<file path="config.mk">
export PLATFORM = asap7
export DESIGN_NAME = mem_stream_src_flat
export DESIGN_NICKNAME = d
export VERILOG_FILES = /design/src/rtl/mem_stream_src_if.sv /design/src/rtl/mem_stream_src.sv /design/src/flat_wrapper.sv
export SDC_FILE = /design/constraint.sdc
export NUM_CORES = 1
export LEC_CHECK = 0
export BUFFER_PORTS_ARGS = -buffer_cell BUFx2_ASAP7_75t_R
export CORE_MARGIN = 2
export CORE_UTILIZATION = 54
export CORNER = WC
export DETAILED_ROUTE_END_ITERATION = 8
export PLACE_DENSITY = 0.73
export SLEW_MARGIN = 40
export SYNTH_ARGS = -nofsm -noshare
export SYNTH_HDL_FRONTEND = slang
export SYNTH_SLANG_ARGS = --single-unit
</file>
<file path="constraint.sdc">
# times in ps, capacitances in fF
create_clock -name clk -period 520 [get_ports clk]
set_clock_uncertainty 5 [all_clocks]
set_input_delay 26 -clock clk [delete_from_list [all_inputs] [get_ports clk]]
set_output_delay 26 -clock clk [all_outputs]
set_load 5 [all_outputs]
</file>
<file path="src/rtl/mem_stream_src_if.sv">
// rtl/mem_stream_src_if.sv - packet stream bundle between mem_stream_src and a memory-dump sink
interface mem_stream_src_if;
    logic signed [31:0] tdata;
    logic [3:0]         tkeep;
    logic               tlast;
    logic               tvalid;
    logic               tready;

    modport master (
        output tdata,
        output tkeep,
        output tlast,
        output tvalid,
        input  tready
    );

    modport slave (
        input  tdata,
        input  tkeep,
        input  tlast,
        input  tvalid,
        output tready
    );
endinterface

</file>
<file path="src/rtl/mem_stream_src.sv">
// rtl/mem_stream_src.sv - replays a small word buffer as one stream packet (optional MEM_SRC_RAMP_EN)
module mem_stream_src #(
    parameter int DEPTH = 16,
    parameter int AW    = 4
) (
    input  logic                 clk,
    input  logic                 reset,
    input  logic                 wr_en,
    input  logic [AW-1:0]        wr_addr,
    input  logic signed [31:0]   wr_data,
    input  logic                 start,
    input  logic [AW:0]          burst_len,
`ifdef MEM_SRC_RAMP_EN
    input  logic                 ramp_sel,
`endif
    output logic                 busy,
    output logic                 done,
    mem_stream_src_if.master     m_axis_mem
);

    typedef enum logic [1:0] {
        IDLE = 2'd0,
        SEND = 2'd1,
        DONE = 2'd2
    } state_t;

    localparam logic [AW:0] LEN_MAX = (AW+1)'(DEPTH);
    localparam logic [AW:0] LEN_ONE = (AW+1)'(1);

    state_t             state_q, state_d;
    logic signed [31:0] tdata_q, tdata_d;
    logic               tvalid_q, tvalid_d;
    logic               tlast_q, tlast_d;
    logic [AW:0]        idx_q, idx_d;
    logic [AW:0]        len_q, len_d;
    logic [AW:0]        idx_nxt;
    logic [AW:0]        start_len;
    logic               start_ramp;
    logic               ramp_q;

    logic signed [31:0] mem_q [DEPTH];

    assign busy = (state_q == SEND);
    assign done = (state_q == DONE);

    assign m_axis_mem.tdata  = tdata_q;
    assign m_axis_mem.tkeep  = 4'hf;
    assign m_axis_mem.tlast  = tlast_q;
    assign m_axis_mem.tvalid = tvalid_q;

    // Buffer is deliberately outside reset so a loaded pattern survives a reset pulse.
    always_ff @(posedge clk) begin
        if (wr_en && !busy) begin
            mem_q[wr_addr] <= wr_data;
        end
    end

`ifdef MEM_SRC_RAMP_EN
    assign start_ramp = ramp_sel;

    always_ff @(posedge clk or negedge reset) begin
        if (!reset) begin
            ramp_q <= 1'b0;
        end else if (state_q == IDLE && start) begin
            ramp_q <= ramp_sel;
        end
    end
`else
    assign start_ramp = 1'b0;
    assign ramp_q     = 1'b0;
`endif

    assign start_len = (burst_len > LEN_MAX) ? LEN_MAX : burst_len;
    assign idx_nxt   = idx_q + LEN_ONE;

    always_ff @(posedge clk or negedge reset) begin
        if (!reset) begin
            state_q  <= IDLE;
            tdata_q  <= '0;
            tvalid_q <= 1'b0;
            tlast_q  <= 1'b0;
            idx_q    <= '0;
            len_q    <= '0;
        end else begin
            state_q  <= state_d;
            tdata_q  <= tdata_d;
            tvalid_q <= tvalid_d;
            tlast_q  <= tlast_d;
            idx_q    <= idx_d;
            len_q    <= len_d;
        end
    end

    always_comb begin
        state_d  = state_q;
        tdata_d  = tdata_q;
        tvalid_d = tvalid_q;
        tlast_d  = tlast_q;
        idx_d    = idx_q;
        len_d    = len_q;

        unique case (state_q)
            IDLE: begin
                if (start && burst_len != '0) begin
                    len_d    = start_len;
                    idx_d    = '0;
                    tdata_d  = start_ramp ? 32'sd0 : mem_q[0];
                    tvalid_d = 1'b1;
                    tlast_d  = (start_len == LEN_ONE);
                    state_d  = SEND;
                end
            end
            SEND: begin
                // tvalid is always high here, so tready alone marks a transfer.
                if (m_axis_mem.tready) begin
                    if (tlast_q) begin
                        tvalid_d = 1'b0;
                        tlast_d  = 1'b0;
                        state_d  = DONE;
                    end else begin
                        idx_d   = idx_nxt;
                        tdata_d = ramp_q ? 32'(idx_nxt) : mem_q[idx_nxt[AW-1:0]];
                        tlast_d = (idx_nxt == len_q - LEN_ONE);
                    end
                end
            end
            DONE: begin
                state_d = IDLE;
            end
            default: begin
                state_d = IDLE;
            end
        endcase
    end

endmodule

</file>
<file path="src/flat_wrapper.sv">
// flat-port wrapper written by rule: the top's interface ports become plain ports
module mem_stream_src_flat 
#(
    parameter int DEPTH = 16,
    parameter int AW    = 4
)
  (clk, reset, wr_en, wr_addr, wr_data, start, burst_len, busy, done, m_axis_mem_tdata, m_axis_mem_tkeep, m_axis_mem_tlast, m_axis_mem_tvalid, m_axis_mem_tready);
  mem_stream_src_if m_axis_mem_i ();
  input  logic clk;
  input  logic reset;
  input  logic wr_en;
  input  logic [AW-1:0] wr_addr;
  input  logic signed [31:0] wr_data;
  input  logic start;
  input  logic [AW:0] burst_len;
  output logic busy;
  output logic done;
  output wire logic [$bits(m_axis_mem_i.tdata)-1:0] m_axis_mem_tdata;
  output wire logic [$bits(m_axis_mem_i.tkeep)-1:0] m_axis_mem_tkeep;
  output wire logic [$bits(m_axis_mem_i.tlast)-1:0] m_axis_mem_tlast;
  output wire logic [$bits(m_axis_mem_i.tvalid)-1:0] m_axis_mem_tvalid;
  input wire logic [$bits(m_axis_mem_i.tready)-1:0] m_axis_mem_tready;
  assign m_axis_mem_tdata = m_axis_mem_i.tdata;
  assign m_axis_mem_tkeep = m_axis_mem_i.tkeep;
  assign m_axis_mem_tlast = m_axis_mem_i.tlast;
  assign m_axis_mem_tvalid = m_axis_mem_i.tvalid;
  assign m_axis_mem_i.tready = m_axis_mem_tready;
  mem_stream_src #(.DEPTH(DEPTH), .AW(AW)) u_core (.clk(clk), .reset(reset), .wr_en(wr_en), .wr_addr(wr_addr), .wr_data(wr_data), .start(start), .burst_len(burst_len), .busy(busy), .done(done), .m_axis_mem(m_axis_mem_i));
endmodule
</file>
======== Word level (Yosys, flattened, before mapping) ========
Memories as Yosys holds them, arrays and structs flattened.
Cells that the tools add are included.
word-level totals
  word-level logic and storage cells ...... 52
  memories kept ........................... 1
  bits of input ports ..................... 46
  register bits ........................... 46
  RAM bits ................................ 512
  output and inout bits ................... 40
memories
  name          words  bits a word  read ports  clocked after memory_dff  wr ports  RTL line              text
  u_core.mem_q  16     32           2           0                         1         mem_stream_src.sv:41  logic signed [31:0] mem_q [DEPTH];
cells by class
  $lt $le $gt $ge ......................... 1
  add/subtract/negate cells ............... 2
  muxes and demuxes ....................... 23
  eq/ne operators ......................... 8
  reduce and logical (&&, ||, !) cells .... 11
operator list
  kind                                                    number
  two-way mux 32 bit                                      3
  one-hot mux 32 bit (2 select lines)                     1
  two-way mux 5 bit                                       4
  one-hot mux 5 bit (2 select lines)                      1
  two-way mux 1 bit                                       8
  AND reduction 4 bit                                     2
  two-way mux 2 bit                                       3
  inequality test 2 bit (second input constant)           3
  AND reduction 3 bit                                     2
  adder 5 x 1 -> 5 bit (second input constant)            1
  equality test 5 x 1 -> 1 bit (second input constant)    1
  equality test 5 bit                                     1
  greater-than comparator 5 bit (second input constant)   1
  nonzero test 5 bit                                      1
  subtractor 5 x 1 -> 5 bit (second input constant)       1
  one-hot mux 1 bit (2 select lines)                      2
  one-hot mux 2 bit (2 select lines)                      1
  equality test 2 x 1 -> 1 bit (second input constant)    1
  equality test 2 bit (second input constant)             1
  logical AND 1 bit                                       2
  logical NOT 2 bit                                       1
  inequality test 2 x 1 -> 1 bit (second input constant)  1
  AND reduction 2 bit                                     1
  nonzero test 2 bit                                      1
  logical NOT 1 bit                                       1

======== Logic depth before layout (Yosys ltp) ========
Gate-level depths: netlist of run 1.
  depth in word-level cells ............... 5
  depth in mapped cells ................... 9
  gate-level depth less buffers ........... 6

======== Least setup slack after synthesis of run 1 ========
No wires, ideal clock.
  kind .................................... reg-to-reg
  start point ............................. register u_core.idx_q[0]
  end point ............................... register u_core.tdata_q[0], in the netlist u_core.m_axis_mem.tdata[0]
  buffers on the path ..................... 3
  library setup time ...................... 34.9 ps
  data required time ...................... 480.1 ps
  setup slack ............................. 70.9 ps
  stages on the path, launching flop included .. 8
  clock period less this slack ............ 449.1 ps
  arrival time ............................ 409.2 ps
  cells stage by stage .................... DFFASRHQNx1 -> BUFx4f -> BUFx3 -> OR3x1 -> XNOR2x2 -> BUFx2 -> AND4x1 -> OA31x2
between the ends
  longest elaborated chain between the ends .. 5
ends and longest elaborated chain
  item                                 RTL line               text
  start: declaration                   mem_stream_src.sv:34   logic [AW:0] idx_q, idx_d;
  start signal: assignment             mem_stream_src.sv:89   idx_q <= idx_d;
  adder 5 x 1 -> 5 bit                 mem_stream_src.sv:74   assign idx_nxt = idx_q + LEN_ONE;
  memory (16 x 32 bit)                 -
  two-way mux 32 bit                   mem_stream_src.sv:116  if (tlast_q) begin
  two-way mux 32 bit                   mem_stream_src.sv:115  if (m_axis_mem.tready) begin
  one-hot mux 32 bit (2 select lines)  mem_stream_src.sv:102  unique case (state_q)
  end signal: assignment               mem_stream_src.sv:86   tdata_q <= tdata_d;
  end: declaration                     mem_stream_src.sv:31   logic signed [31:0] tdata_q, tdata_d;
Every way passes these cells. The select of a mux whose other input is x is not followed.
A chain may end at the register's enable or synchronous reset.

======== Worst setup path in the final report of run 1 ========
  start point ............................. register u_core.state_q[1]
  end point ............................... memory u_core.mem_q[5][7]
between the ends
  longest elaborated chain between the ends .. 5
ends and longest elaborated chain
  item                                     RTL line              text
  start: declaration                       mem_stream_src.sv:30  state_t state_q, state_d;
  start signal: assignment                 mem_stream_src.sv:85  state_q <= state_d;
  equality test 2 x 1 -> 1 bit             mem_stream_src.sv:43  assign busy = (state_q == SEND);
  logical NOT 1 bit                        mem_stream_src.sv:53  if (wr_en && !busy) begin
  logical AND 1 bit                        mem_stream_src.sv:53
  two-way mux 1 bit                        mem_stream_src.sv:53
  two-way mux 1 bit (implied by the code)  mem_stream_src.sv:54  mem_q[wr_addr] <= wr_data;
  end: declaration                         mem_stream_src.sv:41
Every way passes these cells.

==> results.toml, run 1 <==
[grt]
grt_overflow = 0
grt_max_degree = 70
grt_pass1_vias = 24400
grt_usage = 0.112
grt_pass1_wl_mm = 13.6

[clocking]
tritoncts = "built"
clock-sinks = 558
cts_buffers = 31
clk_latency_ps = 150
cts_root_buf = "BUFx8"
h-tree-depth = 1
path_clk_slew_ps = 25
clockBufferDepth = 3

[place]
post-dp-hpwl_mm = 5.63
place.gp.congestion = 0.576
port_buffers = 81
dp.cells = 3086

[route]
vias = 27200
dr_wl_m4_mm = 1.24
wl_per_cell_um = 2.73
via_per_inst = 8.19
drtPass1Iterations = 4
drc = 0
dr_wl_m3_mm = 4.36
route.layer.m2.wl_mm = 3.32
ant_nets = 0
routed_wl_mm = 9.08
drtIter0Drc = 708

[layout]
drive_above_1_share = 0.268
area_growth_pct = 8.85
antenna_cells = 0
fin_cells = 3324
nets = 3100
final-seq-area_um2 = 167
nFillCells = 3492
final_core_util = 0.596
multi_input_area_um2 = 190

[timing]
hold_ws_ps = 9.38
fmax_ghz = 1.97
fin_crit_ps = 508
slew_headroom = 0.431
tightest_slew_ps = 182
setup_violations = 0
rsz0062_at_grt = "true"
post-route-period-util = 0.977
report.final.slew_viol_count = 0
hold_viol = 0

[floorplanning]
die_h_um = 30.8
start_util = 0.548
dieWidth_um = 30.8
rows = 98
design.core.area_um2 = 706
boundaryPins = 86
dieArea_um2 = 946

[worst_setup_path]
path_max_fanout = 26
cp-start-kind = "register"
end_kind = "register"
path_class = "reg -> reg"
worstPathRequired_ps = 657
arrival_ps = 645

[power]
p_int_mw = 3.58
p_leak_nw = 4570
combPwrFrac = 0.427
p_sw_frac = 0.333
p_per_area_nw_per_um2 = 12800
power.share.clock = 0.139
seq_power_share = 0.434
finalPower_mw = 5.37
ir_drop_mv = 4.26
power.switching_mw = 1.79

[synth]
synth_seq_area_share = 0.431
ys_types = 37
yosysWarnings = 1
async_flop_share = 0.0824
synthCells = 2840
syn_area_um2 = 387
synth_seq_cells = 558
synth_flop_cell = "DFFHQNx1"
avgSynthCellArea_um2 = 0.136

[job]
max_cap_violations = 0

[min_path]
min_path_type = "in -> reg"

[run_status]
outcome = "complete, no violations"
==> through the flow <==
stage | TNS, ps | area [um^2] | setup WS [ps]
2_1_floorplan | 0 | 389 | 70.9
3_3_place_gp | 0 | 394 | 25.0
3_5_place_dp | 0 | 394 | 24.8
4_1_cts | 0 | 420 | 7.03
5_1_grt | -1.08 | 421 | -0.540
6_report | 0 | 421 | 11.9
==> state kept, by name, indices dropped and copies added (netlist names) <==
| signal | cells |
|---|---|
| u_core.mem_q | 512 |
| u_core.state_q | 2 |
| u_core.m_axis_mem.tdata | 32 |
| u_core.len_q | 5 |
| u_core.m_axis_mem.tvalid | 1 |
| u_core.idx_q | 5 |
| u_core.m_axis_mem.tlast | 1 |
==> layer usage <==
| layer | vias to the layer above | global-route usage | part of all wire |
|---|---|---|---|
| M1 | 10100 | - | - |
| M2 | 14900 | 0.275 | 0.37 |
| M3 | 2000 | 0.229 | 0.48 |
| M4 | 154 | 0.0249 | 0.14 |
| M5 | 2 | 0.0128 | 0.017 |
| M6 | 0 | 0 | 0.00044 |
| M7 | - | 0 | 0 |
==> layout make-up <==
class | count | share of cell area
clock buffers | 53 | 0.0302
tie cells | 50 | 0.00520
flip-flops and latches | 558 | 0.396
multi-input cells | 1842 | 0.451
repair buffers | 397 | 0.0805
clock inverters | 4 | 0.00142
well taps | 246 | 0.0170
inverters | 174 | 0.0182
==> repair_timing <==
item	4_1_cts	5_1_grt
endpoints found under the setup margin	0	24
hold buffers	175	1
setup buffers	0	3
endpoints found under the hold margin	567	1
gates resized for setup	0	5
==> cell families (layout without fill, tap and decap cells) <==
group           Yosys count  in the layout  share of synthesized area
xor+xnor                 13             13                    0.00539
flops                   558            558                      0.431
other cells               1             50                   0.000113
simple gates            848            848                      0.208
buf+inv                 439            628                     0.0776
compound gates          981            981                      0.278
==> final timing paths <==
kind                               startpoint                           to  slack (ps)  cells after the start
setup / recovery            u_core.state_q[1]           u_core.mem_q[5][7]          12                      7
hold / removal                     wr_addr[0]          u_core.mem_q[8][13]           9                      5
setup reg to reg            u_core.state_q[1]           u_core.mem_q[5][7]          12                      7
hold reg to reg            u_core.mem_q[3][0]           u_core.mem_q[3][0]          91                      2
max in group asynchronous               reset  u_core.m_axis_mem.tdata[25]         403                      7
min in group asynchronous               reset              u_core.len_q[1]          26                      7
==> synthesized netlist by cell type, types with 3 or more instances <==
| library cell | count | share of area |
|---|---|---|
| AOI21x1 | 33 | 0.010 |
| OAI21x1 | 71 | 0.021 |
| NOR2x1 | 325 | 0.074 |
| OA31x2 | 32 | 0.018 |
| BUFx2 | 172 | 0.032 |
| AOI221x1 | 62 | 0.033 |
| NAND2x1 | 254 | 0.057 |
| DFFASRHQNx1 | 46 | 0.045 |
| OR3x1 | 8 | 0.0018 |
| NAND3x1 | 65 | 0.027 |
| OA211x2 | 65 | 0.020 |
| BUFx3 | 56 | 0.013 |
| XOR2x2 | 3 | 0.0012 |
| AND3x1 | 41 | 0.0093 |
| DFFHQNx1 | 512 | 0.39 |
| AND5x1 | 4 | 0.0012 |
| AO21x1 | 459 | 0.10 |
| INVx2 | 3 | 0.00045 |
| INVx1 | 171 | 0.019 |
| BUFx4f | 18 | 0.0054 |
| BUFx6f | 16 | 0.0060 |
| OA21x2 | 188 | 0.050 |
| XNOR2x2 | 10 | 0.0041 |
| AND4x1 | 76 | 0.020 |
| OAI22x1 | 4 | 0.0015 |
| AO32x1 | 64 | 0.019 |
| OR2x2 | 66 | 0.015 |
==> cells in the final DEF (no fill, tap or decap), drive strengths merged, types with 3 or more instances in the layout <==
| cell | count |
|---|---|
| AND2 | 3 |
| AND3 | 41 |
| AND4 | 76 |
| AND5 | 4 |
| AO21 | 459 |
| AO32 | 64 |
| AOI21 | 33 |
| AOI221 | 62 |
| BUF | 450 |
| DFFASRHQN | 46 |
| DFFHQN | 512 |
| INV | 177 |
| NAND2 | 254 |
| NAND3 | 65 |
| NOR2 | 325 |
| OA21 | 188 |
| OA211 | 65 |
| OA31 | 32 |
| OAI21 | 71 |
| OAI22 | 4 |
| OR2 | 66 |
| OR3 | 8 |
| TIEHI | 50 |
| XNOR2 | 10 |
| XOR2 | 3 |
==> critical path, cell delays in order (launching register included) <==
cell and delay, ps:
DFFASRHQNx1 123, NAND2x1 52, BUFx6f 54, AND5x1 80, BUFx5 78, NOR2x1 32, AO21x1 36, BUFx2 28
==> power groups by stage <==
stage               clock (mW)  combinational (mW)  sequential (mW)
floorplan                    0                1.96             2.31
global placement             0                2.18             2.36
detailed placement           0                2.21             2.36
CTS                      0.747                2.27             2.33
global route             0.776                2.39             2.36
finish                   0.745                2.29             2.33
(Power assumes the default switching activity.)
==> run 2: changes to the inputs <==
--- a/config.mk
+++ b/config.mk
@@ -5,7 +5,7 @@
 export SDC_FILE = /design/constraint.sdc
 export NUM_CORES = 1
 export LEC_CHECK = 0
-export BUFFER_PORTS_ARGS = -buffer_cell BUFx2_ASAP7_75t_R
+export BUFFER_PORTS_ARGS = -buffer_cell BUFx4_ASAP7_75t_R
 export CORE_MARGIN = 2
 export CORE_UTILIZATION = 54
 export CORNER = WC
==> run 2 against run 1 <==
Effect of this change: hold slack worse by 5.7 ps; global-route usage hardly changed; clock power is 2% higher; largest cell class unchanged.
==> results.toml, run 2 (same netlist as run 1, synthesis figures left out) <==
[route]
drtIter0Drc = 594
routed_wl_mm = 9.03
vias = 26800
via_per_inst = 8.24
drtPass1Iterations = 4
drc = 0
dr_wl_m3_mm = 4.38
ant_nets = 0
wl_per_cell_um = 2.78
dr_wl_m4_mm = 1.15
route.layer.m2.wl_mm = 3.31

[place]
dp.cells = 3062
post-dp-hpwl_mm = 5.45
place.gp.congestion = 0.573
place_ws_ps = 9.71
port_buffers = 81

[power]
ir_drop_mv = 5.04
p_leak_nw = 4530
p_per_area_nw_per_um2 = 12900

[clocking]
cts_root_buf = "BUFx8"
cts_buffers = 31
clockBufferDepth = 3
path_clk_slew_ps = 29
clk_latency_ps = 152
clock-sinks = 558
tritoncts = "built"
h-tree-depth = 1

[worst_setup_path]
worstPathCellList = "NAND2x1, BUFx6f, AND5x1, BUFx4, NOR2x1, AO21x1"
max_stage_delay_ps = 127
cp_slowest_cell = "DFFASRHQNx1"
timing.critical_path.buf_inv = 2
path_class = "reg -> reg"
cp-start-kind = "register"
path_max_fanout = 24
crit_family = "simple AND/OR/NAND/NOR gates"
worstPathRequired_ps = 646
end_kind = "register"
arrival_ps = 645

[floorplanning]
dieWidth_um = 30.8
design.core.area_um2 = 706
die_h_um = 30.8
rows = 98
start_util = 0.548
dieArea_um2 = 946
boundaryPins = 86

[layout]
fin_cells = 3253
top_register = "u_core.mem_q"
largest_reg_flops = 512
mostFrequentLayoutCell = "DFFHQNx1"
antenna_cells = 0
nFillCells = 3438
nets = 3029
area_growth_pct = 8.02
final_core_util = 0.592
drive_above_1_share = 0.251
layout_common_cells = "DFFHQNx1 (512), AO21x1 (459), NOR2x1 (325), NAND2x1 (254), OA21x2 (188)"

[timing]
hold_viol = 0
report.final.slew_viol_count = 0
slew_headroom = 0.409
tightest_slew_ps = 189
fmax_ghz = 1.93
fin_crit_ps = 518
worst_slack_ps = 1.62
post-route-period-util = 0.997
setup_violations = 0
rsz0062_at_grt = "true"

[grt]
grt_max_degree = 53
grt_pass1_vias = 24300
grt_usage = 0.112
grt_overflow = 0
grt_pass1_wl_mm = 13.6

[run_status]
outcome = "complete, no violations"

[min_path]
min_path_type = "in -> reg"

[job]
max_cap_violations = 0
==> run 2: report_power, final <==
part	leakage [nW]	switching (mW)	internal, mW	total (mW)
combinational	2470	1.03	1.24	2.27
clock	285	0.341	0.421	0.763
sequential	1770	0.407	1.92	2.33
total	4530	1.78	3.59	5.37
==> run 2: final timing paths <==
path | startpoint | end | cells past startpoint | slack (ps)
max | u_core.state_q[1] | u_core.mem_q[5][30] | 6 | 2
min | burst_len[1] | u_core.m_axis_mem.tlast | 6 | 4
max reg2reg | u_core.state_q[1] | u_core.mem_q[5][30] | 6 | 2
min reg2reg | u_core.m_axis_mem.tvalid | u_core.m_axis_mem.tvalid | 1 | 79
max in group asynchronous | reset | u_core.m_axis_mem.tdata[9] | 7 | 414
min in group asynchronous | reset | u_core.m_axis_mem.tdata[7] | 6 | 5
==> run 2: per-stage QoR <==
stage	TNS (ps)	hold WS [ps]	power (mW)	instance area (um^2)
5_1_grt	-6.73	2.07	5.53	418
3_5_place_dp	0	62.7	4.58	394
2_1_floorplan	0	-7.25	4.27	389
3_3_place_gp	0	71.9	4.55	394
6_report	0	3.68	5.37	418
4_1_cts	0	0.364	5.35	416
==> run 2: repair_timing <==
action,4_1_cts,5_1_grt
hold buffers,126,0
setup buffers,0,4
endpoints found under the setup margin,0,42
endpoints found under the hold margin,567,0
==> run 2: layer usage <==
| layer | global-route usage | share of wire | vias up |
|---|---|---|---|
| M1 | - | - | 9965 |
| M2 | 0.272 | 0.37 | 14900 |
| M3 | 0.230 | 0.49 | 1846 |
| M4 | 0.0239 | 0.13 | 150 |
| M5 | 0.0157 | 0.020 | 0 |
| M6 | 0 | 0 | 0 |
| M7 | 0 | 0 | - |
==> run 2: area by class of cell <==
| class | instances | area [um^2] | area share |
|---|---|---|---|
| flip-flops and latches | 558 | 167 | 0.399 |
| clock inverters | 2 | 0.146 | 0.000349 |
| clock buffers | 55 | 13.4 | 0.0321 |
| inverters | 174 | 7.65 | 0.0183 |
| tie cells | 50 | 2.19 | 0.00524 |
| repair buffers | 326 | 30.5 | 0.0730 |
| well taps | 246 | 7.17 | 0.0172 |
| multi-input cells | 1842 | 190 | 0.455 |
==> run 2: tightest hold or removal path: stages <==
cell and delay [ps]:
BUFx2 19, BUFx4 30, BUFx2 26, OR4x1 33
AOI21x1 16, OA21x2 36
